<file path="src/rtl/atm_account_store.sv">
// atm_account_store: account-side responder to the ATM FSM.
// Holds NUM_ACCOUNTS accounts. Each account has a balance, a PIN and a lock bit.
// For each card session the block checks the PIN and presents the stored
// balance. It commits the balance the FSM reports on op_done.
// Ports:
//   clk, rst               clock (rising edge), async active-low reset
//   card_in/card_id        card insertion pulse and selected account
//   pin_valid/pin          PIN entry pulse and entered PIN
//   balance/op_done/error  FSM result: new balance, done, failed
//   card_out               FSM ejects the card, which ends the session
//   cfg_we/cfg_id/cfg_pin/cfg_balance  account configuration (IDLE only)
//   wrong_psw              1 unless a verified session is open
//   current_balance        stored balance of the session account, else 0
//   pin_ok / card_locked   one-cycle pulses: PIN accepted / card rejected
//   busy                   1 whenever the block is not idle
module atm_account_store #(
  parameter int unsigned balance_width = 20,
  parameter int unsigned NUM_ACCOUNTS  = 4,
  parameter int unsigned ID_WIDTH      = 2,
  parameter int unsigned PIN_WIDTH     = 16,
  parameter int unsigned MAX_TRIES     = 3,
  parameter logic [balance_width-1:0] INIT_BALANCE = balance_width'(1000),
  parameter logic [PIN_WIDTH-1:0]     PIN_BASE     = PIN_WIDTH'(16'h1234)
) (
  input  logic                     clk,
  input  logic                     rst,
  input  logic                     card_in,
  input  logic [ID_WIDTH-1:0]      card_id,
  input  logic                     pin_valid,
  input  logic [PIN_WIDTH-1:0]     pin,
  input  logic [balance_width-1:0] balance,
  input  logic                     op_done,
  input  logic                     error,
  input  logic                     card_out,
  input  logic                     cfg_we,
  input  logic [ID_WIDTH-1:0]      cfg_id,
  input  logic [PIN_WIDTH-1:0]     cfg_pin,
  input  logic [balance_width-1:0] cfg_balance,
  output logic                     wrong_psw,
  output logic [balance_width-1:0] current_balance,
  output logic                     pin_ok,
  output logic                     card_locked,
  output logic                     busy
);

  localparam int unsigned TRIES_W = $clog2(MAX_TRIES + 1);

  typedef enum logic [1:0] {IDLE, WAIT_PIN, SESSION, REJECT} state_t;

  state_t                     state, state_next;
  logic [ID_WIDTH-1:0]        cur_id, id_next;
  logic [TRIES_W-1:0]         tries, tries_next;
  logic [balance_width-1:0]   bal_mem [NUM_ACCOUNTS];
  logic [PIN_WIDTH-1:0]       pin_mem [NUM_ACCOUNTS];
  logic [NUM_ACCOUNTS-1:0]    lock_mem;

  logic                       cfg_do, commit, lock_set, card_locked_eff;
  logic                       wrong_psw_next, pin_ok_next, card_locked_next, busy_next;
  logic [balance_width-1:0]   cur_bal_next;

  // Account ids at or above NUM_ACCOUNTS do not exist
  function automatic logic id_valid(input logic [ID_WIDTH-1:0] id);
    return 32'(id) < NUM_ACCOUNTS;
  endfunction

  // Next-state and next-output logic
  always_comb begin
    state_next      = state;
    id_next         = cur_id;
    tries_next      = tries;
    lock_set        = 1'b0;
    pin_ok_next     = 1'b0;
    cur_bal_next    = '0;
    cfg_do          = (state == IDLE) && cfg_we && id_valid(cfg_id);
    commit          = (state == SESSION) && op_done && !error;
    // A config write in the same cycle unlocks the card before it is checked
    card_locked_eff = lock_mem[card_id] && !(cfg_do && (cfg_id == card_id));

    unique case (state)
      IDLE: begin
        if (card_in) begin
          id_next    = card_id;
          tries_next = '0;
          if (!id_valid(card_id) || card_locked_eff) state_next = REJECT;
          else                                       state_next = WAIT_PIN;
        end
      end
      WAIT_PIN: begin
        if (card_out) begin
          state_next = IDLE;
          tries_next = '0;
        end else if (pin_valid) begin
          if (pin == pin_mem[cur_id]) begin
            state_next  = SESSION;
            pin_ok_next = 1'b1;
          end else if (32'(tries) + 32'd1 >= MAX_TRIES) begin
            lock_set   = 1'b1;
            state_next = REJECT;
          end else begin
            tries_next = tries + TRIES_W'(1);
          end
        end
      end
      SESSION: begin
        if (card_out) state_next = IDLE;
      end
      REJECT: begin
        state_next = IDLE;
      end
      default: begin
        state_next = IDLE;
      end
    endcase

    busy_next        = (state_next != IDLE);
    wrong_psw_next   = (state_next != SESSION);
    card_locked_next = (state_next == REJECT);

    // Show balance as it will be stored after this edge, including same-cycle writes
    if ((state_next == WAIT_PIN) || (state_next == SESSION)) begin
      if (commit)                             cur_bal_next = balance;
      else if (cfg_do && (cfg_id == id_next)) cur_bal_next = cfg_balance;
      else                                    cur_bal_next = bal_mem[id_next];
    end
  end

  // State, session and output registers
  always_ff @(posedge clk or negedge rst) begin
    if (!rst) begin
      state           <= IDLE;
      cur_id          <= '0;
      tries           <= '0;
      wrong_psw       <= 1'b1;
      current_balance <= '0;
      pin_ok          <= 1'b0;
      card_locked     <= 1'b0;
      busy            <= 1'b0;
    end else begin
      state           <= state_next;
      cur_id          <= id_next;
      tries           <= tries_next;
      wrong_psw       <= wrong_psw_next;
      current_balance <= cur_bal_next;
      pin_ok          <= pin_ok_next;
      card_locked     <= card_locked_next;
      busy            <= busy_next;
    end
  end

  // Account storage: config writes, balance commits and lockout
  always_ff @(posedge clk or negedge rst) begin
    if (!rst) begin
      for (int i = 0; i < int'(NUM_ACCOUNTS); i++) begin
        bal_mem[i] <= INIT_BALANCE;
        pin_mem[i] <= PIN_BASE + PIN_WIDTH'(i);
      end
      lock_mem <= '0;
    end else begin
      if (cfg_do) begin
        bal_mem[cfg_id]  <= cfg_balance;
        pin_mem[cfg_id]  <= cfg_pin;
        lock_mem[cfg_id] <= 1'b0;
      end
      if (commit)   bal_mem[cur_id]  <= balance;
      if (lock_set) lock_mem[cur_id] <= 1'b1;
    end
  end

endmodule

</file>
<file path="config.mk">
export PLATFORM = asap7
export DESIGN_NAME = atm_account_store
export DESIGN_NICKNAME = d
export VERILOG_FILES = /design/src/rtl/atm_account_store.sv
export SDC_FILE = /design/constraint.sdc
export NUM_CORES = 1
export LEC_CHECK = 0
export ABC_AREA = 0
export BUFFER_PORTS_ARGS = -buffer_cell BUFx4_ASAP7_75t_R
export CAP_MARGIN = 40
export CORE_ASPECT_RATIO = 0.9
export CORE_MARGIN = 1
export CORE_UTILIZATION = 50
export CORNER = BC
export DETAILED_ROUTE_END_ITERATION = 8
export PLACE_DENSITY = 0.71
export SLEW_MARGIN = 20
export SYNTH_ARGS = -nofsm -noshare
export SYNTH_HDL_FRONTEND = slang
export SYNTH_SLANG_ARGS = --single-unit
</file>
<file path="constraint.sdc">
# times in ps, capacitances in fF
create_clock -name clk -period 570 [get_ports clk]
set_input_delay 28.5 -clock clk [delete_from_list [all_inputs] [get_ports clk]]
set_output_delay 28.5 -clock clk [all_outputs]
set_load 2 [all_outputs]
</file>
<file path="asap7_excerpts/config.mk">
# Excerpt of asap7/config.mk
# A value set with ?= is a default, which the design's own settings replace.
export DONT_USE_CELLS          = *x1p*_ASAP7* *xp*_ASAP7*
export DONT_USE_CELLS          += SDF* ICG*
export IO_PLACER_H             ?= M4
export IO_PLACER_V             ?= M5
export PLACE_DENSITY ?= 0.60
export MIN_ROUTING_LAYER       ?= M2
export MIN_CLK_ROUTING_LAYER   ?= M4
export MAX_ROUTING_LAYER       ?= M7
</file>
<file path="asap7_excerpts/tech.lef">
# Excerpt of asap7/lef/asap7_tech_1x_201209.lef
LAYER M2
  TYPE ROUTING ;
  DIRECTION HORIZONTAL ;
  WIDTH 0.018 ;
  PITCH 0.045 0.036 ;
END M2
LAYER M3
  TYPE ROUTING ;
  DIRECTION VERTICAL ;
  PITCH 0.036 ;
  WIDTH 0.018 ;
END M3
LAYER M4
  TYPE ROUTING ;
  DIRECTION HORIZONTAL ;
  PITCH 0.048 ;
  WIDTH 0.024 ;
END M4
LAYER M5
  TYPE ROUTING ;
  DIRECTION VERTICAL ;
  PITCH 0.048 ;
  WIDTH 0.024 ;
END M5
LAYER M6
  TYPE ROUTING ;
  DIRECTION HORIZONTAL ;
  PITCH 0.064 ;
  WIDTH 0.032 ;
END M6
LAYER M7
  TYPE ROUTING ;
  DIRECTION VERTICAL ;
  PITCH 0.064 ;
  WIDTH 0.032 ;
  TYPE ROUTING ;
  DIRECTION VERTICAL ;
END M7
# Excerpt of asap7/lef/asap7sc7p5t_28_R_1x_220121a.lef
SITE asap7sc7p5t
  CLASS CORE ;
  SIZE 0.054 BY 0.270 ;
END asap7sc7p5t
</file>
<file path="asap7_excerpts/setRC.tcl">
# Excerpt of asap7/setRC.tcl
# kohm/um and fF/um, for estimates until the routed wires are extracted.
set_layer_rc -layer M2 -resistance 4.62311E-02 -capacitance 1.84542E-01
set_layer_rc -layer M3 -resistance 3.63251E-02 -capacitance 1.53955E-01
set_layer_rc -layer M4 -resistance 2.03083E-02 -capacitance 1.89434E-01
set_layer_rc -layer M5 -resistance 1.93005E-02 -capacitance 1.71593E-01
set_layer_rc -layer M6 -resistance 1.18619E-02 -capacitance 1.76146E-01
set_layer_rc -layer M7 -resistance 1.25311E-02 -capacitance 1.47030E-01
set_wire_rc -signal -resistance 3.23151E-02 -capacitance 1.73323E-01
set_wire_rc -clock -resistance 5.13971E-02 -capacitance 1.44549E-01
</file>
<file path="asap7_excerpts/cells.lib">
/* An excerpt, not the whole library; the values are those that the flow read. It holds, for a
   selection of cell families, the type with the most total area after synthesis of the first run.
   It also covers part of the worst setup path after layout of the first run. Some of that path's
   arcs have their delay table, with only the index points near the path's slews and loads. Where
   several tables fit an arc's edges, the slowest sets its delay; tables that set no delay on this
   path are left out. All files have the units and conditions of the first. Other cells, attributes
   and tables are omitted. */
/* asap7/lib/NLDM/asap7sc7p5t_AO_RVT_FF_nldm_211120.lib.gz */
library (asap7sc7p5t_AO_RVT_FF_nldm_211120) {
  delay_model : table_lookup;
  capacitive_load_unit (1,ff);
  leakage_power_unit : "1pW";
  time_unit : "1ps";
  voltage_unit : "1V";
  nom_temperature : 0;
  nom_voltage : 0.77;
  operating_conditions (PVT_0P77V_0C) {
    process : 1;
    temperature : 0;
    voltage : 0.77;
  }
  lu_table_template (delay_template_7x7_x1) {
    variable_1 : input_net_transition;
    variable_2 : total_output_net_capacitance;
  }
  cell (AO21x1_ASAP7_75t_R) {
    area : 0.08748;
    leakage_power () {
      value : 82.0151;
    }
    pin (Y) {
      direction : output;
      function : "(A1 * A2) + (B)";
    }
    pin (A1) {
      direction : input;
      capacitance : 0.620008;
      rise_capacitance : 0.620008;
      fall_capacitance : 0.611597;
    }
    pin (A2) {
      direction : input;
      capacitance : 0.634173;
      rise_capacitance : 0.634173;
      fall_capacitance : 0.634001;
    }
    pin (B) {
      direction : input;
      capacitance : 0.634463;
      rise_capacitance : 0.626818;
      fall_capacitance : 0.634463;
    }
  }
  cell (AO21x2_ASAP7_75t_R) {
    area : 0.10206;
    pin (Y) {
      direction : output;
      function : "(A1 * A2) + (B)";
      timing () {
        related_pin : "A2";
        timing_sense : positive_unate;
        timing_type : combinational;
        cell_rise (delay_template_7x7_x1) {
          index_1 ("20, 40");
          index_2 ("5.76, 11.52, 23.04, 46.08");
          values ( \
            "26.057, 33.9967, 49.3432, 79.7698", \
            "29.9545, 37.9342, 53.3079, 83.7399" \
          );
        }
      }
    }
    pin (A1) {
      direction : input;
      capacitance : 0.619635;
      rise_capacitance : 0.619635;
      fall_capacitance : 0.612907;
    }
    pin (A2) {
      direction : input;
      capacitance : 0.635558;
      rise_capacitance : 0.635482;
      fall_capacitance : 0.635558;
    }
    pin (B) {
      direction : input;
      capacitance : 0.635811;
      rise_capacitance : 0.628616;
      fall_capacitance : 0.635811;
    }
  }
}
/* asap7/lib/NLDM/asap7sc7p5t_INVBUF_RVT_FF_nldm_220122.lib.gz */
library (asap7sc7p5t_INVBUF_RVT_FF_nldm_211120) {
  lu_table_template (delay_template_7x7_x1) {
    variable_1 : input_net_transition;
    variable_2 : total_output_net_capacitance;
  }
  cell (BUFx3_ASAP7_75t_R) {
    area : 0.08748;
    pin (Y) {
      direction : output;
      function : "A";
      timing () {
        related_pin : "A";
        timing_sense : positive_unate;
        timing_type : combinational;
        cell_rise (delay_template_7x7_x1) {
          index_1 ("5, 10, 20, 40");
          index_2 ("11.52, 23.04, 46.08, 92.16");
          values ( \
            "21.4832, 31.7658, 52.1587, 92.8633", \
            "22.9715, 33.2555, 53.6453, 94.3518", \
            "25.6585, 35.9459, 56.3511, 97.0527", \
            "29.4169, 39.6587, 60.0748, 100.767" \
          );
        }
      }
    }
    pin (A) {
      direction : input;
      capacitance : 0.693513;
      rise_capacitance : 0.693366;
      fall_capacitance : 0.693513;
    }
  }
}
/* asap7/lib/NLDM/asap7sc7p5t_OA_RVT_FF_nldm_211120.lib.gz */
library (asap7sc7p5t_OA_RVT_FF_nldm_211120) {
  lu_table_template (delay_template_7x7_x1) {
    variable_1 : input_net_transition;
    variable_2 : total_output_net_capacitance;
  }
  cell (OA211x2_ASAP7_75t_R) {
    area : 0.11664;
    leakage_power () {
      value : 109.87;
    }
    pin (Y) {
      direction : output;
      function : "(A1 * B * C) + (A2 * B * C)";
      timing () {
        related_pin : "C";
        timing_sense : positive_unate;
        timing_type : combinational;
        when : "(A1 * A2 * B)";
        cell_fall (delay_template_7x7_x1) {
          index_1 ("10, 20, 40");
          index_2 ("1.44, 2.88");
          values ( \
            "28.6706, 31.5883", \
            "31.9513, 34.8739", \
            "39.046, 41.9706" \
          );
        }
      }
    }
    pin (A1) {
      direction : input;
      capacitance : 0.541166;
      rise_capacitance : 0.536639;
      fall_capacitance : 0.541166;
    }
    pin (A2) {
      direction : input;
      capacitance : 0.570419;
      rise_capacitance : 0.570067;
      fall_capacitance : 0.570419;
    }
    pin (B) {
      direction : input;
      capacitance : 0.437017;
      rise_capacitance : 0.437017;
      fall_capacitance : 0.430291;
    }
    pin (C) {
      direction : input;
      capacitance : 0.447261;
      rise_capacitance : 0.447261;
      fall_capacitance : 0.439142;
    }
  }
}
/* asap7/lib/NLDM/asap7sc7p5t_SIMPLE_RVT_FF_nldm_211120.lib.gz */
library (asap7sc7p5t_SIMPLE_RVT_FF_nldm_250407) {
  lu_table_template (delay_template_7x7) {
    variable_1 : input_net_transition;
    variable_2 : total_output_net_capacitance;
  }
  cell (NOR2x1_ASAP7_75t_R) {
    area : 0.08748;
    cell_leakage_power : 45.8729;
    leakage_power () {
      value : 45.8729;
    }
    pin (Y) {
      direction : output;
      function : "(!A * !B)";
    }
    pin (A) {
      direction : input;
      capacitance : 1.08944;
      rise_capacitance : 1.05275;
      fall_capacitance : 1.08944;
    }
    pin (B) {
      direction : input;
      capacitance : 1.10419;
      rise_capacitance : 1.10419;
      fall_capacitance : 1.10223;
    }
  }
  cell (OR4x1_ASAP7_75t_R) {
    area : 0.10206;
    pin (Y) {
      direction : output;
      function : "(A) + (B) + (C) + (D)";
      timing () {
        related_pin : "D";
        timing_sense : positive_unate;
        timing_type : combinational;
        cell_fall (delay_template_7x7) {
          index_1 ("5, 10");
          index_2 ("1.44, 2.88");
          values ( \
            "28.3551, 33.0621", \
            "29.148, 33.85" \
          );
        }
      }
    }
    pin (A) {
      direction : input;
      capacitance : 0.65693;
      rise_capacitance : 0.65693;
      fall_capacitance : 0.65538;
    }
    pin (B) {
      direction : input;
      capacitance : 0.613645;
      rise_capacitance : 0.602144;
      fall_capacitance : 0.613645;
    }
    pin (C) {
      direction : input;
      capacitance : 0.612334;
      rise_capacitance : 0.599666;
      fall_capacitance : 0.612334;
    }
    pin (D) {
      direction : input;
      capacitance : 0.630443;
      rise_capacitance : 0.61667;
      fall_capacitance : 0.630443;
    }
  }
}
/* asap7/lib/NLDM/asap7sc7p5t_SEQ_RVT_FF_nldm_220123.lib */
library (asap7sc7p5t_SEQ_RVT_FF_nldm_220123) {
  lu_table_template (delay_template_7x7) {
    variable_1 : input_net_transition;
    variable_2 : total_output_net_capacitance;
  }
  cell (DFFASRHQNx1_ASAP7_75t_R) {
    area : 0.37908;
    leakage_power () {
      value : 190.671;
    }
    pin (QN) {
      direction : output;
      function : "IQN";
      timing () {
        related_pin : "CLK";
        timing_sense : non_unate;
        timing_type : rising_edge;
        cell_rise (delay_template_7x7) {
          index_1 ("5, 10, 20");
          index_2 ("0.72, 1.44");
          values ( \
            "36.9439, 40.4758", \
            "38.459, 42.001", \
            "41.1668, 44.7092" \
          );
        }
      }
    }
    pin (CLK) {
      direction : input;
      capacitance : 0.503152;
      rise_capacitance : 0.503152;
      fall_capacitance : 0.502958;
    }
    pin (D) {
      direction : input;
      capacitance : 0.623429;
      rise_capacitance : 0.623429;
      fall_capacitance : 0.620511;
    }
    pin (RESETN) {
      direction : input;
      capacitance : 0.802909;
      rise_capacitance : 0.802909;
      fall_capacitance : 0.800303;
    }
    pin (SETN) {
      direction : input;
      capacitance : 1.16446;
      rise_capacitance : 1.16211;
      fall_capacitance : 1.16446;
    }
    ff (IQN,IQNN) {
      clear : "!SETN";
      clocked_on : "CLK";
      next_state : "!D";
      preset : "!RESETN";
    }
  }
}
</file>
---- Cells and area after synthesis of the first run, for the excerpt's cell types ----
instances and area
  cell                           count  area of all instances (um^2)
  DFFASRHQNx1                    178    67.476
  OA211x2                        77     8.981
  AO21x1                         101    8.835
  NOR2x1                         100    8.748
  OR4x1                          6      0.612
  BUFx3                          2      0.175
  AO21x2                         1      0.102
  types not in the excerpt (29)  610    57.124
  all cells                      1075   152.055

---- Slew, load and delay along the final worst setup path of the first run ----
Loads are pin plus wire capacitance. Wire resistance can move a delay away from a plain table lookup.
start of the path
  path type ............................... reg-to-reg
  clock arrival at the launching flip-flop .. 63.0 ps
arcs
  cell         pins     transitions  wire delay to the input (ps)  slew at the input (ps)  load (fF)  cell delay (ps)  arrival at the output (ps)
  DFFASRHQNx1  CLK->QN  rise->rise   0.0                           12.6                    0.71       39.1             102.1
  BUFx3        A->Y     rise->rise   0.0                           13.0                    30.17      35.7             137.9
  INVx1        A->Y     rise->fall   4.4                           70.7                    12.50      51.4             193.7
  BUFx10       A->Y     fall->fall   2.3                           76.1                    15.87      36.2             232.2
  OA211x2      C->Y     fall->fall   3.4                           20.5                    1.21       31.6             267.3
  NOR2x1       A->Y     fall->rise   0.1                           11.6                    1.15       9.5              276.8
  XNOR2x2      B->Y     rise->fall   0.1                           11.7                    2.06       27.1             304.1
  OR4x1        C->Y     fall->fall   0.1                           10.3                    0.69       25.8             330.0
  OR4x1        D->Y     fall->fall   0.1                           9.6                     2.68       32.9             363.0
  OAI21x1      A2->Y    fall->rise   0.4                           20.4                    4.76       21.5             385.0
  AO21x2       A2->Y    rise->rise   0.4                           34.4                    20.11      44.8             430.2
  AND3x2       A->Y     rise->rise   8.3                           72.9                    0.72       31.9             470.3
end of the path
  data arrival time ....................... 470.4 ps
  required time ........................... 618.7 ps
  path slack .............................. 148.3 ps

==> reports/metrics.cfg, run 1 <==
[pwr]
p_leak_nw=91.5
peakVddDrop_uv=3270
p_per_area_nw_per_um2=11200

[yosys]
synth_cell_type_count=36
ys.flop_type=DFFASRHQNx1
synth_area_um2=152
async_flop_share_pct=100
avgSynthCellArea_um2=0.141
synth_top_area_share_pct=44.4
syn_inst=1075
yosys_warnings=1
synth.largest_area_cell=DFFASRHQNx1
synth_common_cells=178 x DFFASRHQNx1, 121 x INVx1, 101 x AO21x1
ys_ff_latch=178
yosysMostFrequentCell=DFFASRHQNx1
yosysSeqAreaShare_pct=44.4
synthTopCellsByArea=DFFASRHQNx1 44%, OA211x2 5.9%, AO21x1 5.8%

[cts]
clock_path_buffers=2
cts_setup_buffers=0
clock_latency_ps=64
cts_buffers=17
cts_tree=built
ctsHoldBuffers=116
cts_num_sinks=178
cts_root_buffer=BUFx4
cts-resized-gates=0
htreeDepth=4
path_clk_slew_ps=14

[drt]
vias=11800
wl_per_cell_um=2.35
drt_first_pass_iters=4
routed_wl_um=3680
drc=0
drt_iter0_markers=461
ant_nets=0
viasPerCell=7.53

[layout]
nets=1517
drive_gt1_share_pct=36.1
area_growth_pct=21.5
final.fill_count=1597
insertedDiodeCount=0

[timing]
hold_viol=0
max_slew_margin_pct=55.7
fin_crit_ps=422
drv_slew=0
fin_crit_sh_pct=74.0
max_freq_ghz=2.37
rsz0062_at_grt=no
clock_skew_ps=4.33
setup_tns_ps=0
whs_ps=2.06
setup_viol=0
tightest_slew_ps=142

[floorplan]
die_w_um=20.4
ios=108
core-area_um2=297
fp-row-count=60
start_util_pct=51.3
die_h_um=18.5
dieArea_um2=378

[setup_path]
cpLargestDelayFamily=buffers and inverters
cp_data_arrival_time_ps=470
crit_buf_inv=3
critPathMaxFanout=33
crit_path_cell_trace=BUFx3 -> INVx1 -> BUFx10 -> OA211x2 -> NOR2x1 -> XNOR2x2 -> OR4x1 -> OR4x1 -> OAI21x1 -> AO21x2 -> AND3x2
cp.required_ps=619
cpPeakStageDelay_ps=51
slowest_stage=INVx1
crit_top_cell=OR4x1
critPathKind=reg -> reg
cp-start-kind=flip-flop
critPathCaptureType=flip-flop

[grt]
grt_start_max_net_pins=98
grt_usage_pct=11.8
first_global_vias=10500
grt_pass1_wl_um=5640
grt_overflow_total=0

[run]
drv_cap=0

[placement]
place_congestion=0.564
dp_hpwl_um=2240
numPortBuffers=107

[outcome]
status=finished, final reports clean

[hold_path]
hold_path_class=in -> reg

[report_power, final]
part / switching (mW) / total (mW) / leakage [nW] / internal (mW)
sequential: 0.103 / 0.739 / 20.3 / 0.636
combinational: 0.391 / 0.913 / 66.4 / 0.522
clock: 0.187 / 0.412 / 4.78 / 0.225
total: 0.682 / 2.06 / 91.5 / 1.38
[final timing paths]
path,start,end,slack (ps),cells after the start
worst max register to register,cur_id[0]$_DFF_PN0_,current_balance[16]$_DFF_PN0_,148,11
worst min register to register,tries[0]$_DFFE_PN0P_,tries[0]$_DFFE_PN0P_,41,1
max in group asynchronous,rst,bal_mem[23]$_DFF_PN1_,419,5
worst max-delay path,cur_id[0]$_DFF_PN0_,current_balance[16]$_DFF_PN0_,148,11
worst min-delay path,cfg_balance[0],bal_mem[20]$_DFF_PN0_,2,3
min in group asynchronous,rst,pin_mem[15]$_DFFE_PN0P_,8,3
[cells in the final DEF, fill, tap and decap left out, types with 6 or more instances in the layout]
cell         synthesis  final
NAND3x1              9      9
AO21x1             101    101
AND4x1               8      8
DFFASRHQNx1        178    178
XNOR2x2             12     12
BUFx4                0    108
AO221x1             55     55
AOI211x1            20     20
AND3x1              12     10
AOI21x1              6      6
XOR2x2               7      7
INVx1              121    121
OR3x1               41     41
NAND2x1             79     79
OA21x2              59     59
OA211x2             77     77
AND2x2              57     57
BUFx10               0     17
NOR2x1             100    100
OR4x1                6      6
BUFx2               73    122
BUFx3                2      8
TIEHIx1              1    178
AND3x2              19     21
[per-layer routing]
metal	up-vias	routed length [um]	global-route usage [%]
M1	4234	-	-
M2	6357	1290	30.4
M3	1092	1710	22.4
M4	98	594	2.97
M5	0	93	2.35
M6	0	0	0
M7	-	0	0
[tightest hold or removal path, cell delays in order]
cell and delay [ps]:
BUFx2 11, BUFx4 19, AO221x1 19
[cell families after synthesis]
kind of cell	count (synthesis)	share of synthesized area, %
AOI/OAI and AO/OA	331	24.9
xor gates and xnor gates	19	2.00
buffers and inverters	206	8.07
DFF	178	44.4
other	1	0.0288
and+or+nand+nor	340	20.7
[per-stage QoR]
| stage | worst slack, ps | power [mW] | area, um^2 | std cells | util [%] |
|---|---|---|---|---|---|
| finish | 148 | 2.06 | 185 | 1565 | 62.3 |
| global placement | 127 | 1.62 | 168 | 1406 | 56.8 |
| floorplan | 281 | 1.50 | 160 | 1252 | - |
| detailed placement | 123 | 1.63 | 170 | 1411 | 57.2 |
| CTS | 119 | 2.06 | 184 | 1558 | 62.0 |
| global route | 139 | 2.12 | 185 | 1565 | 62.3 |
[state kept, by name, summed over array words and instances, names as in the netlist]
signal,count
bal_mem,80
busy,1
pin_mem,64
wrong_psw,1
lock_mem,4
card_locked,1
state,2
cur_id,2
current_balance,20
tries,2
pin_ok,1
[final cells by class]
type / count / area, um^2 / share of cell area, %
multi-input cells: 690 / 72.3 / 39.1
flip-flops and latches: 178 / 67.5 / 36.5
repair buffers: 245 / 22.6 / 12.2
tie cells: 178 / 7.79 / 4.21
inverters: 123 / 5.41 / 2.93
clock buffers: 23 / 4.43 / 2.40
well taps: 120 / 3.50 / 1.89
clock inverters: 8 / 1.21 / 0.655
Note: power is estimated with default switching activity, not from simulation.
==> inputs of run 2 (changes only) <==
clock period = 430 ps   (was 570 ps; I/O delays follow)
==> run 2 against run 1 <==
Compared with the run above: via count is 1.1% higher; largest cell class unchanged; die area stayed put; routed wire length is 3.1% higher; largest power group unchanged.
==> reports/metrics.cfg, run 2 (synthesis gave the netlist of run 1 again) <==
[outcome]
status=finished, final reports clean

[floorplan]
fp-row-count=60  ; unchanged
die_h_um=18.5  ; unchanged
core-area_um2=297  ; unchanged
ios=108  ; unchanged
die_w_um=20.4  ; unchanged
dieArea_um2=378  ; unchanged
start_util_pct=51.3  ; unchanged

[setup_path]
cpPeakStageDelay_ps=68  ; +17 ps
crit_path_start=cur_id[1]$_DFF_PN0_
slowest_stage=DFFASRHQNx1
crit_path_cell_trace=BUFx3 -> NAND2x1 -> OA211x2 -> NOR2x1 -> XNOR2x2 -> OR4x1 -> OR4x1 -> OAI21x1 -> AO21x2 -> AND3x2
r2r_setup_slack_ps=64  ; -85 ps
critPathCaptureType=flip-flop
cpLargestDelayFamily=simple AND/OR/NAND/NOR gates
critPathKind=reg -> reg
cp_data_arrival_time_ps=415  ; -55 ps
reg2reg_from=cur_id[1]$_DFF_PN0_
critPathMaxFanout=24  ; -27%
crit_buf_inv=1  ; -2
cp.required_ps=479  ; -140 ps
crit_top_cell=OR4x1
cp-start-kind=flip-flop

[grt]
grt_start_max_net_pins=58  ; -41%
grt_usage_pct=12.2  ; +0.41 points
grt_pass1_wl_um=5780  ; +2.5%
grt_overflow_total=0  ; unchanged
first_global_vias=10500  ; +0.25%

[hold_path]
hold_path_class=in -> reg
min-delay-start=cfg_pin[0]

[layout]
nets=1555  ; +2.5%
insertedDiodeCount=0  ; unchanged
largest_reg_flops=80  ; unchanged
fin_area_um2=187  ; +1.2%
final.fill_count=1597  ; unchanged
multiInputGateArea_um2=72.3  ; unchanged
fin_util_pct=63.0  ; +0.73 points
regArea_um2=67.5  ; unchanged
area_growth_pct=22.9
drive_gt1_share_pct=37.7  ; +1.7 points
mostFrequentLayoutCells=178 x DFFASRHQNx1, 178 x TIEHIx1, 155 x BUFx2
reg_top3=bal_mem (80), pin_mem (64), current_balance (20)
largest_register=bal_mem

[placement]
place_congestion=0.570  ; +1.1%
place_area_um2=169  ; -0.27%
numPortBuffers=107  ; unchanged
dp_hpwl_um=2320  ; +3.6%

[timing]
rsz0062_at_grt=no
tightest_slew_ps=175  ; +33.5 ps
whs_ps=2.04  ; -0.0228 ps
max_slew_margin_pct=45.3  ; -10 points
clock_skew_ps=5.36  ; +1.03 ps
setup_viol=0  ; unchanged
drv_slew=0  ; unchanged
setup_tns_ps=0  ; unchanged
fin_crit_sh_pct=85.2  ; +11 points
fin_crit_ps=366  ; -55.2 ps
hold_viol=0  ; unchanged
max_freq_ghz=2.73  ; +15%

[pwr]
p_per_area_nw_per_um2=14700  ; +31%
peakVddDrop_uv=4870  ; +49%
p_leak_nw=91.3  ; -0.18%
power_mw=2.74  ; +33%

[cts]
clock_path_buffers=2  ; unchanged
path_clk_slew_ps=15  ; about the same
clock_latency_ps=65  ; about the same
cts_root_buffer=BUFx4
cts_tree=built
cts_num_sinks=178  ; unchanged
cts_setup_buffers=0  ; unchanged
htreeDepth=4  ; unchanged
cts_buffers=17  ; unchanged

[drt]
vias=11900  ; +1.1%
routed_wl_um=3800  ; +3.1%
drc=0  ; unchanged
viasPerCell=7.43  ; -1.3%
ant_nets=0  ; unchanged
drt_first_pass_iters=4  ; unchanged
wl_per_cell_um=2.37  ; +0.62%
drt_iter0_markers=329  ; -29%

[run]
drv_cap=0  ; unchanged

run 2: layout make-up:
cell class | instances | area share [%]
flip-flops and latches | 178 | 36.1
repair buffers | 283 | 13.0
multi-input cells | 690 | 38.7
clock buffers | 19 | 1.97
inverters | 123 | 2.89
tie cells | 178 | 4.17
well taps | 120 | 1.87
clock inverters | 13 | 1.29
run 2: layer usage:
metal  GRT usage (%)  wire [um]
M3              23.7       1780
M7                 0          0
M5              2.08         89
M2              30.7       1360
M6                 0          0
M4              3.64        574
run 2: repair_timing:
| action | 4_1_cts | 5_1_grt |
|---|---|---|
| hold buffers | 145 | 9 |
| resized for setup | 0 | 0 |
| hold endpoints to repair | 201 | 14 |
run 2: report_power, final:
group	leakage [nW]	total [mW]	internal, mW	switching, mW
registers	20.3	0.984	0.843	0.142
clock network	4.60	0.534	0.263	0.271
logic	66.4	1.22	0.700	0.524
run 2: worst paths after layout:
path | endpoint | cells past startpoint
worst max-delay path | current_balance[19]$_DFF_PN0_ | 10
worst min-delay path | pin_mem[48]$_DFFE_PN0P_ | 4
worst max register to register | current_balance[19]$_DFF_PN0_ | 10
worst min register to register | tries[0]$_DFFE_PN0P_ | 1
max in group asynchronous | bal_mem[29]$_DFF_PN1_ | 5
min in group asynchronous | bal_mem[47]$_DFF_PN1_ | 4
run 2: stage by stage:
stage	setup WS, ps	std cells
detailed placement	76.2	1417
finish	63.6	1604
global route	55.2	1604
global placement	79.3	1417
CTS	71.2	1594
floorplan	141	1252
run 2: worst min-delay path: cells and delay by family:
family / cells / cell delay (ps)
AOI/OAI and AO/OA: 1 / 15
buffers and inverters: 3 / 42
==> inputs of run 3 (changes only) <==
CORE_UTILIZATION = 33   (was 50)
PLACE_DENSITY = 0.55   (was 0.71)
==> run 3 against run 2 <==
Compared with the run above: clock skew grew 0.82 ps; largest power group unchanged; non-clock buffer count shrank 6; total power grew 6.4%; via count shrank 0.21%; worst hold slack gained 0.62 ps; highest routed layer is now M6.
==> reports/metrics.cfg, run 3 (synthesis gave the netlist of run 1 again) <==
[outcome]
status=finished, final reports clean

[setup_path]
crit_buf_inv=1  ; unchanged
cpLargestDelayFamily=compound AO/OA/AOI/OAI gates
timing.rr.end=current_balance[6]$_DFF_PN0_
crit_top_cell=OR4x1
critPathKind=reg -> reg
cpPeakStageDelay_ps=56  ; -12 ps
slowest_stage=OA211x2
cp-start-kind=flip-flop
reg2regPathDepth=9  ; -1
critPathCaptureType=flip-flop
r2r_setup_slack_ps=56  ; -7 ps
cp.required_ps=476  ; -3 ps
critPathMaxFanout=21  ; -13%
crit_path_cell_trace=INVx1 -> OA211x2 -> NOR2x1 -> XNOR2x2 -> OR4x1 -> OR4x1 -> OAI21x1 -> AO21x2 -> AND3x2
cp_data_arrival_time_ps=419  ; +4 ps
reg2reg_from=cur_id[0]$_DFF_PN0_

[timing]
tightest_slew_ps=166  ; -8.64 ps
fin_crit_sh_pct=86.9  ; +1.7 points
drv_slew=0  ; unchanged
setup_viol=0  ; unchanged
fin_crit_ps=374  ; +7.26 ps
rsz0062_at_grt=no
clock_skew_ps=6.17  ; +0.817 ps
whs_ps=2.67  ; +0.625 ps
max_slew_margin_pct=48.0  ; +2.7 points
max_freq_ghz=2.68  ; -1.9%
setup_tns_ps=0  ; unchanged
hold_viol=0  ; unchanged

[floorplan]
start_util_pct=33.3  ; -18 points
die_w_um=24.6  ; +21%
die_h_um=22.4  ; +21%
core-area_um2=457  ; +54%
fp-row-count=75  ; +25%
ios=108  ; unchanged
dieArea_um2=551  ; +46%

[pwr]
p_leak_nw=93.4  ; +2.3%
peakVddDrop_uv=4510  ; -7.3%
p_per_area_nw_per_um2=15400  ; +5.2%

[layout]
largest_reg_flops=80  ; unchanged
nets=1549  ; -0.39%
drive_gt1_share_pct=37.5  ; -0.25 points
fin_util_pct=41.4  ; -22 points
reg_top3=bal_mem (80), pin_mem (64), current_balance (20)
largest_register=bal_mem
area_growth_pct=24.3
insertedDiodeCount=0  ; unchanged
mostFrequentLayoutCells=178 x DFFASRHQNx1, 178 x TIEHIx1, 149 x BUFx2

[drt]
vias=11900  ; -0.21%
routed-wl-m4_um=425  ; -26%
ant_nets=0  ; unchanged
drt_first_pass_iters=4  ; unchanged
drc=0  ; unchanged
viasPerCell=7.30  ; -1.7%
wl_m2_um=1640  ; +21%
wl_m3_um=1970  ; +11%
wl_per_cell_um=2.55  ; +7.5%
drt_iter0_markers=336  ; +2.1%
routed_wl_um=4140  ; +9.1%
dr.max_layer_used=M6

[placement]
numPortBuffers=107  ; unchanged
place_congestion=0.544  ; -4.6%
dp_hpwl_um=2490  ; +7.2%

[cts]
cts_num_sinks=178  ; unchanged
clock_path_buffers=2  ; unchanged
cts_tree=built
cts_root_buffer=BUFx8
path_clk_slew_ps=13  ; about the same
htreeDepth=4  ; unchanged
cts-resized-gates=0  ; unchanged
clock_latency_ps=64  ; -2 ps
cts_buffers=17  ; unchanged

[run]
drv_cap=0  ; unchanged

[grt]
grt_pass1_wl_um=6180  ; +6.8%
grt_overflow_total=0  ; unchanged
grt_start_max_net_pins=58  ; unchanged
first_global_vias=10600  ; +0.88%
grt_usage_pct=9.17  ; -3.0 points

[hold_path]
hold_path_class=in -> async

## run 3: worst min-delay path, cell delays in order
cell   delay (ps)
BUFx2          10
BUFx2          11
BUFx2          11
BUFx4          24
## run 3: how the worst max path moves through the flow
stage | slack (ps) | cells past startpoint | endpoint | startpoint
after global placement | 68 | 9 | current_balance[1]$_DFF_PN0_ | cur_id[0]$_DFF_PN0_
after global routing | 47 | 9 | current_balance[7]$_DFF_PN0_ | cur_id[0]$_DFF_PN0_
after floorplan | 141 | 12 | current_balance[0]$_DFF_PN0_ | cur_id[1]$_DFF_PN0_
after detailed placement | 67 | 9 | current_balance[1]$_DFF_PN0_ | cur_id[0]$_DFF_PN0_
final | 56 | 9 | current_balance[6]$_DFF_PN0_ | cur_id[0]$_DFF_PN0_
after CTS | 62 | 9 | current_balance[16]$_DFF_PN0_ | cur_id[0]$_DFF_PN0_
## run 3: through the flow
| step | power [mW] | worst slack, ps | std cells | cell area (um^2) |
|---|---|---|---|---|
| floorplan | 1.99 | 141 | 1252 | 160 |
| global placement | 2.16 | 68.5 | 1447 | 170 |
| detailed placement | 2.16 | 66.8 | 1447 | 170 |
| CTS | 2.92 | 61.9 | 1626 | 189 |
| global route | 3.01 | 47.0 | 1628 | 189 |
| finish | 2.92 | 56.3 | 1628 | 189 |
## run 3: where the power goes
group	internal (mW)	switching [mW]	total, mW
Sequential	0.845	0.143	0.987
Clock	0.414	0.295	0.709
Combinational	0.704	0.521	1.22
## run 3: what timing repair did
action                                  4_1_cts  5_1_grt
hold endpoints to repair                    201        1
endpoints found under the setup margin        0        0
setup buffers                                 0        0
hold buffers                                147        1
## run 3: cell type report
cell class              instances  area (um^2)
fillers                      2296          268
multi-input cells             690         72.3
flip-flops and latches        178         67.5
clock inverters                11         1.74
tie cells                     178         7.79
clock buffers                  21         5.96
well taps                     150         4.37
inverters                     123         5.41
repair buffers                277         24.0
## run 3: routing by layer
layer	vias to the layer above	track usage, %
M1	4299	-
M2	6730	21.8
M3	764	17.9
M4	92	2.88
M5	5	2.45
M6	0	0
M7	-	0
